==> src/rtl/arb_merge_pkg.sv <==
// Shared types and defaults for the two-input 4-phase arbitrated merge.
// Optional source tag output is enabled with ARB_MERGE_SRC_TAG_EN.
package arb_merge_pkg;

    localparam int ARB_WIDTH = 33;
    localparam int ARB_FL    = 2;
    localparam int ARB_BL    = 2;
    localparam int CNT_W     = 8;

    typedef enum logic [2:0] {
        IDLE,
        IN_ACK,
        IN_REL,
        FWD,
        OUT_REQ,
        OUT_REL,
        BACK
    } state_e;

    typedef enum logic {
        GNT_R1 = 1'b0,
        GNT_R2 = 1'b1
    } grant_e;

endpackage

==> src/rtl/rr_arb2.sv <==
// Combinational two-way round-robin arbiter; gnt[0]=R1, gnt[1]=R2.
module rr_arb2
    import arb_merge_pkg::*;
(
    input  logic       req1,
    input  logic       req2,
    input  grant_e     last_grant,
    output logic [1:0] gnt
);

    always_comb begin
        gnt = 2'b00;
        unique case (1'b1)
            req1 && !req2: gnt = 2'b01;
            !req1 && req2: gnt = 2'b10;
            req1 && req2:
                gnt = (last_grant == GNT_R2) ? 2'b01 : 2'b10;
            default:       gnt = 2'b00;
        endcase
    end

endmodule

==> src/rtl/arb_merge2_4p.sv <==
// Two-input arbitrated merge for 4-phase bundled-data channels.
// Define ARB_MERGE_SRC_TAG_EN to add the o_src source tag output.
module arb_merge2_4p
    import arb_merge_pkg::*;
#(
    parameter int WIDTH = ARB_WIDTH,
    parameter int FL    = ARB_FL,
    parameter int BL    = ARB_BL
) (
    input  logic             clk,
    input  logic             rst,
    input  logic             r1_req,
    input  logic [WIDTH-1:0] r1_data,
    output logic             r1_ack,
    input  logic             r2_req,
    input  logic [WIDTH-1:0] r2_data,
    output logic             r2_ack,
    output logic             o_req,
    output logic [WIDTH-1:0] o_data,
    input  logic             o_ack
`ifdef ARB_MERGE_SRC_TAG_EN
    ,
    output logic             o_src
`endif
);

    localparam logic [CNT_W-1:0] FL_C = CNT_W'(FL);
    localparam logic [CNT_W-1:0] BL_C = CNT_W'(BL);

    state_e           state;
    state_e           state_nxt;
    grant_e           last_grant;
    logic [CNT_W-1:0] cnt;
    logic [WIDTH-1:0] hold;
    logic [1:0]       gnt;
    logic             win_req;
    logic             load_out;

    rr_arb2 u_arb (
        .req1       (r1_req),
        .req2       (r2_req),
        .last_grant (last_grant),
        .gnt        (gnt)
    );

    // last_grant doubles as the identity of the token in flight
    assign win_req  = (last_grant == GNT_R1) ? r1_req : r2_req;
    assign load_out = (state_nxt == OUT_REQ) && (state != OUT_REQ);

    always_ff @(posedge clk or posedge rst) begin
        if (rst) state <= IDLE;
        else     state <= state_nxt;
    end

    always_comb begin
        state_nxt = state;
        unique case (state)
            IDLE:    if (|gnt) state_nxt = IN_ACK;
            IN_ACK:  if (!win_req) state_nxt = IN_REL;
            IN_REL:  state_nxt = (FL == 0) ? OUT_REQ : FWD;
            FWD:     if (cnt <= 1) state_nxt = OUT_REQ;
            OUT_REQ: if (o_ack) state_nxt = OUT_REL;
            OUT_REL:
                if (!o_ack) state_nxt = (BL == 0) ? IDLE : BACK;
            BACK:    if (cnt <= 1) state_nxt = IDLE;
            default: state_nxt = IDLE;
        endcase
    end

    always_comb begin
        r1_ack = (state == IN_ACK) && (last_grant == GNT_R1);
        r2_ack = (state == IN_ACK) && (last_grant == GNT_R2);
        o_req  = (state == OUT_REQ);
    end

    always_ff @(posedge clk or posedge rst) begin
        if (rst) begin
            last_grant <= GNT_R2;
            hold       <= '0;
            cnt        <= '0;
            o_data     <= '0;
        end else begin
            if (state == IDLE && |gnt) begin
                hold       <= gnt[0] ? r1_data : r2_data;
                last_grant <= gnt[0] ? GNT_R1 : GNT_R2;
            end
            unique case (state)
                IN_REL:      cnt <= FL_C;
                FWD, BACK:   if (cnt != 0) cnt <= cnt - 1'b1;
                OUT_REL:     if (!o_ack) cnt <= BL_C;
                default:     cnt <= cnt;
            endcase
            if (load_out) o_data <= hold;
        end
    end

`ifdef ARB_MERGE_SRC_TAG_EN
    always_ff @(posedge clk or posedge rst) begin
        if (rst)           o_src <= 1'b0;
        else if (load_out) o_src <= (last_grant == GNT_R2);
    end
`endif

endmodule

==> config.mk <==
export PLATFORM = ihp-sg13g2
export DESIGN_NAME = arb_merge2_4p
export DESIGN_NICKNAME = d
export VERILOG_FILES = /design/src/rtl/arb_merge_pkg.sv /design/src/rtl/rr_arb2.sv /design/src/rtl/arb_merge2_4p.sv
export SDC_FILE = /design/constraint.sdc
export NUM_CORES = 1
export LEC_CHECK = 0
export ABC_AREA = 0
export BUFFER_PORTS_ARGS = -buffer_cell sg13g2_buf_4
export CAP_MARGIN = 20
export CORE_ASPECT_RATIO = 0.5
export CORE_MARGIN = 20
export CORE_UTILIZATION = 48
export CTS_BUF_LIST = sg13g2_buf_4 sg13g2_buf_8 sg13g2_buf_16
export DETAILED_ROUTE_END_ITERATION = 10
export PLACE_DENSITY = 0.8
export SYNTH_ARGS = -nofsm -noshare
export SYNTH_HDL_FRONTEND = slang
export SYNTH_SLANG_ARGS = --single-unit
==> constraint.sdc <==
create_clock -name clk -period 1.7 [get_ports clk]
set_clock_uncertainty 0.15 [all_clocks]
set_input_delay 0.17 -clock clk [delete_from_list [all_inputs] [get_ports clk]]
set_output_delay 0.17 -clock clk [all_outputs]
set_load 0.02 [all_outputs]
==> metrics.md <==
| Metric | Value |
|---|---|
| Cell Pwr Density | 902 mW/mm2 |
| Seq pwr share | 0.485 |
| Crit-path max FO | 8 |
| Metal4 Wirelength | 199 um |
| Tapcell count | 0 |
| Post-synthesis xor/xnor area fraction | 0.00217 |
| Final Cycle Share | 0.887 |
| Main combinational cell family by area after synthesis | multiplexers |
| Hold Buf Count CTS | 12 |
| Dpl ws | between 0.2 and 0.25 ns |
| Critical path class | flip-flop to flip-flop |
| Design Power | ~8300 uW |
| I/O pin total | 107 |
| P_sw | 1840 uW |
| Failing checks | fanout limit |
| Register area share after synthesis | 0.571 |
| PortBufs | 106 |
| Antenna violations before repair | 0 |
| Routability Congestion | 0.519 |
| Placed Cells | roughly 390 |
| Core Region | 0.0132 mm2 |
| Synth unique cells | 29 |
| CTS Buf Count | 17 |
| Combinational share of power | 0.275 |
| Critical Path AT | 1.53 ns |
| Via/cell ratio | 6.01 |
| Vias after detailed routing | 2550 |
| Pint | 6450 uW |
| CTS Sinks | 78 |
| H-tree depth | 4 |
| Largest net degree at the start of global routing | 17 |
| Max-cap violations | 0 |
| RSZ-0062 raised after global routing | no |
| Fin. Hold Viols | 0 |
| CP endpoint kind | flip-flop |
| # rows | 21 |
| Dpl hpwl | 10300 um |
| Initial core utilization | 0.506 |
| CTS Root Cell | buf_8 |
| Max-fanout violation count | 1 |
| Detailed Route WL | 12900 um |
| WL/cell | ~30 um |
| Vias in the first global route | around 2800 |
| Worst-Skew Late Latency | 0.29 ns |
| Mapped Cells | between 200 and 300 |
| Post-route insts no fill | 424 |
| CTS tree | done |
| Min-Delay Path Class | input pin to flip-flop |
| Die Ht | 124 um |
| Setup ws final | 0.192 ns |
| Compound-cell area share of the yosys netlist | 0.0347 |
| Yosys warns | 1 |
| Postcts setup bufs | 0 |
| Maximum VDD drop | 6.29 mV |
| Mux contribution to synthesized area | 0.280 |
| Max frequency | approximately 660 MHz |
| Cell Area, Synth | 0.00669 mm2 |
| Inserted Diodes | 0 |
| Syn_area_per_cell | between 20 and 25 um2 |
| CP required | 1.72 ns |
| Final count of pins violating max slew | 0 |
| Residual DRC count | 0 |
| Nets | 495 |
| Initial drt markers | 150 |
| Global-route usage over all layers | 0.0705 |
| Synth Register Bits | between 70 and 80 |
| Die width | between 200 and 250 um |
| Worst-Margin Slew | 0.359 ns |
| Worst-path clk slew | approximately 0.030 ns |
| Post-CTS sizing | 0 |
| Simple-Gate Fraction of Synth Area | 0.0621 |
| GRT overflow | 0 |
| Metal3 wire length | between 4000 and 5000 um |
| Leakage | 0.351 uW |
| Drt first pass iters | 4 |
| Clock Tree Buf Depth | 2 |
| Global-route wire length before repair | a little over 20000 um |
| Net Sw Frac | 0.222 |
| Clk pwr share | 0.239 |
| Rel. slew slack | 0.857 |
| Setup TNS | 0 ns |
| Final worst path period need | 1.51 ns |
| Routed Antenna Nets | 0 |
| CP Launch Type | flip-flop |
| DRT Metal2 WL | 7950 um |
| Status | finished, violations left |
| Final Setup Violations | 0 |
| Share of layout cells above drive strength 1 | 0.337 |
| Top Layer Used | Metal5 |
| Area growth, synth to finish | 37.2% |
| Syn_nets | 339 |
| Die ar. | ~0.026 mm2 |
==> critical path, cell delays in order, from the launching register on <==
cell and delay [ns]:
dfrbpq_1 0.20, nor3_2 0.18, nand2_2 0.12, nor4_2 0.19, buf_2 0.19, buf_2 0.17, mux2_1 0.18
==> registers in the layout (all words and copies together), names as in the netlist <==
signal,cells
cnt,8
hold,33
last_grant,1
o_data,33
state,3
==> worst paths after layout <==
check,start,cells after the start,end,slack [ns]
hold / removal,r1_data[6],3,hold[6],0.02
setup reg to reg,cnt[3],6,o_data[23],0.19
max in group asynchronous,rst,5,hold[15],0.56
setup / recovery,cnt[3],6,o_data[23],0.19
min in group asynchronous,rst,3,hold[23],0.33
hold reg to reg,hold[25],1,hold[25],0.17
==> cells by family after synthesis <==
family / count (synthesis)
muxes: 103
DFF: 78
and+or+nand+nor: 42
AOI/OAI and AO/OA: 22
buffers and inverters: 22
xor gates and xnor gates: 1
==> layout by cell type (no fill, tap or decap), drive strengths merged <==
cell type,netlist,routed
buf,16,156
nor2,8,8
nand3b,1,1
nand2,8,8
mux2,103,103
a21oi,6,6
dfrbpq,78,78
nor4,3,3
nand2b,2,2
and3,1,1
nor3,9,9
or3,4,4
a21o,7,7
dlygate4sd3,0,14
xor2,1,1
inv,6,8
nand4,2,2
a22oi,1,1
and2,2,2
nor2b,2,2
o21ai,8,8
==> cell usage after synthesis (all sizes together) <==
| master | instances | area, um2 |
|---|---|---|
| mux2 | 103 | 1880 |
| dfrbpq | 78 | 3820 |
| buf | 16 | 301 |
| nor3 | 9 | 96.2 |
| nand2 | 8 | 61.7 |
| nor2 | 8 | 58.1 |
| o21ai | 8 | 72.6 |
| a21o | 7 | 88.9 |
| a21oi | 6 | 59.9 |
| inv | 6 | 32.7 |
| or3 | 4 | 54.4 |
| nor4 | 3 | 43.5 |
| and2 | 2 | 18.1 |
| nand2b | 2 | 18.1 |
| nand4 | 2 | 21.8 |
| nor2b | 2 | 18.1 |
| a22oi | 1 | 10.8 |
| and3 | 1 | 12.7 |
| nand3b | 1 | 12.7 |
| xor2 | 1 | 14.5 |
==> metrics by stage <==
step           hold slack, ns  utilization  instance area (um2)
3_5_place_dp            0.156        0.620                 8190
3_3_place_gp            0.156        0.620                 8190
6_report               0.0185        0.694                 9180
5_1_grt               0.00149        0.694                 9180
4_1_cts              0.000321        0.692                 9150
2_1_floorplan           0.144            -                 6700
==> power by group through the flow <==
stage	logic, uW	clock network [uW]	registers, uW
after global placement	2200	0	4020
final	2280	1980	4020
after floorplan	1440	0	4120
after global routing	2460	2080	4090
after CTS	2300	2010	4030
after detailed placement	2270	0	4050
==> metal layers <==
metal | GRT usage | vias to the layer above
Metal5 | 0 | -
Metal4 | 0.000865 | 2
Metal3 | 0.0978 | 47
Metal2 | 0.194 | 1164
Metal1 | - | 1337
==> layout make-up <==
type                       instances  area, um2
clock buffer                      17        749
clock inverter                     2       10.9
fill                             531       4040
inverter                           6       34.5
multi-input combinational        168       2540
sequential                        78       3820
timing repair buffer             153       2030
No activity file was read; power rests on OpenSTA's default activity.
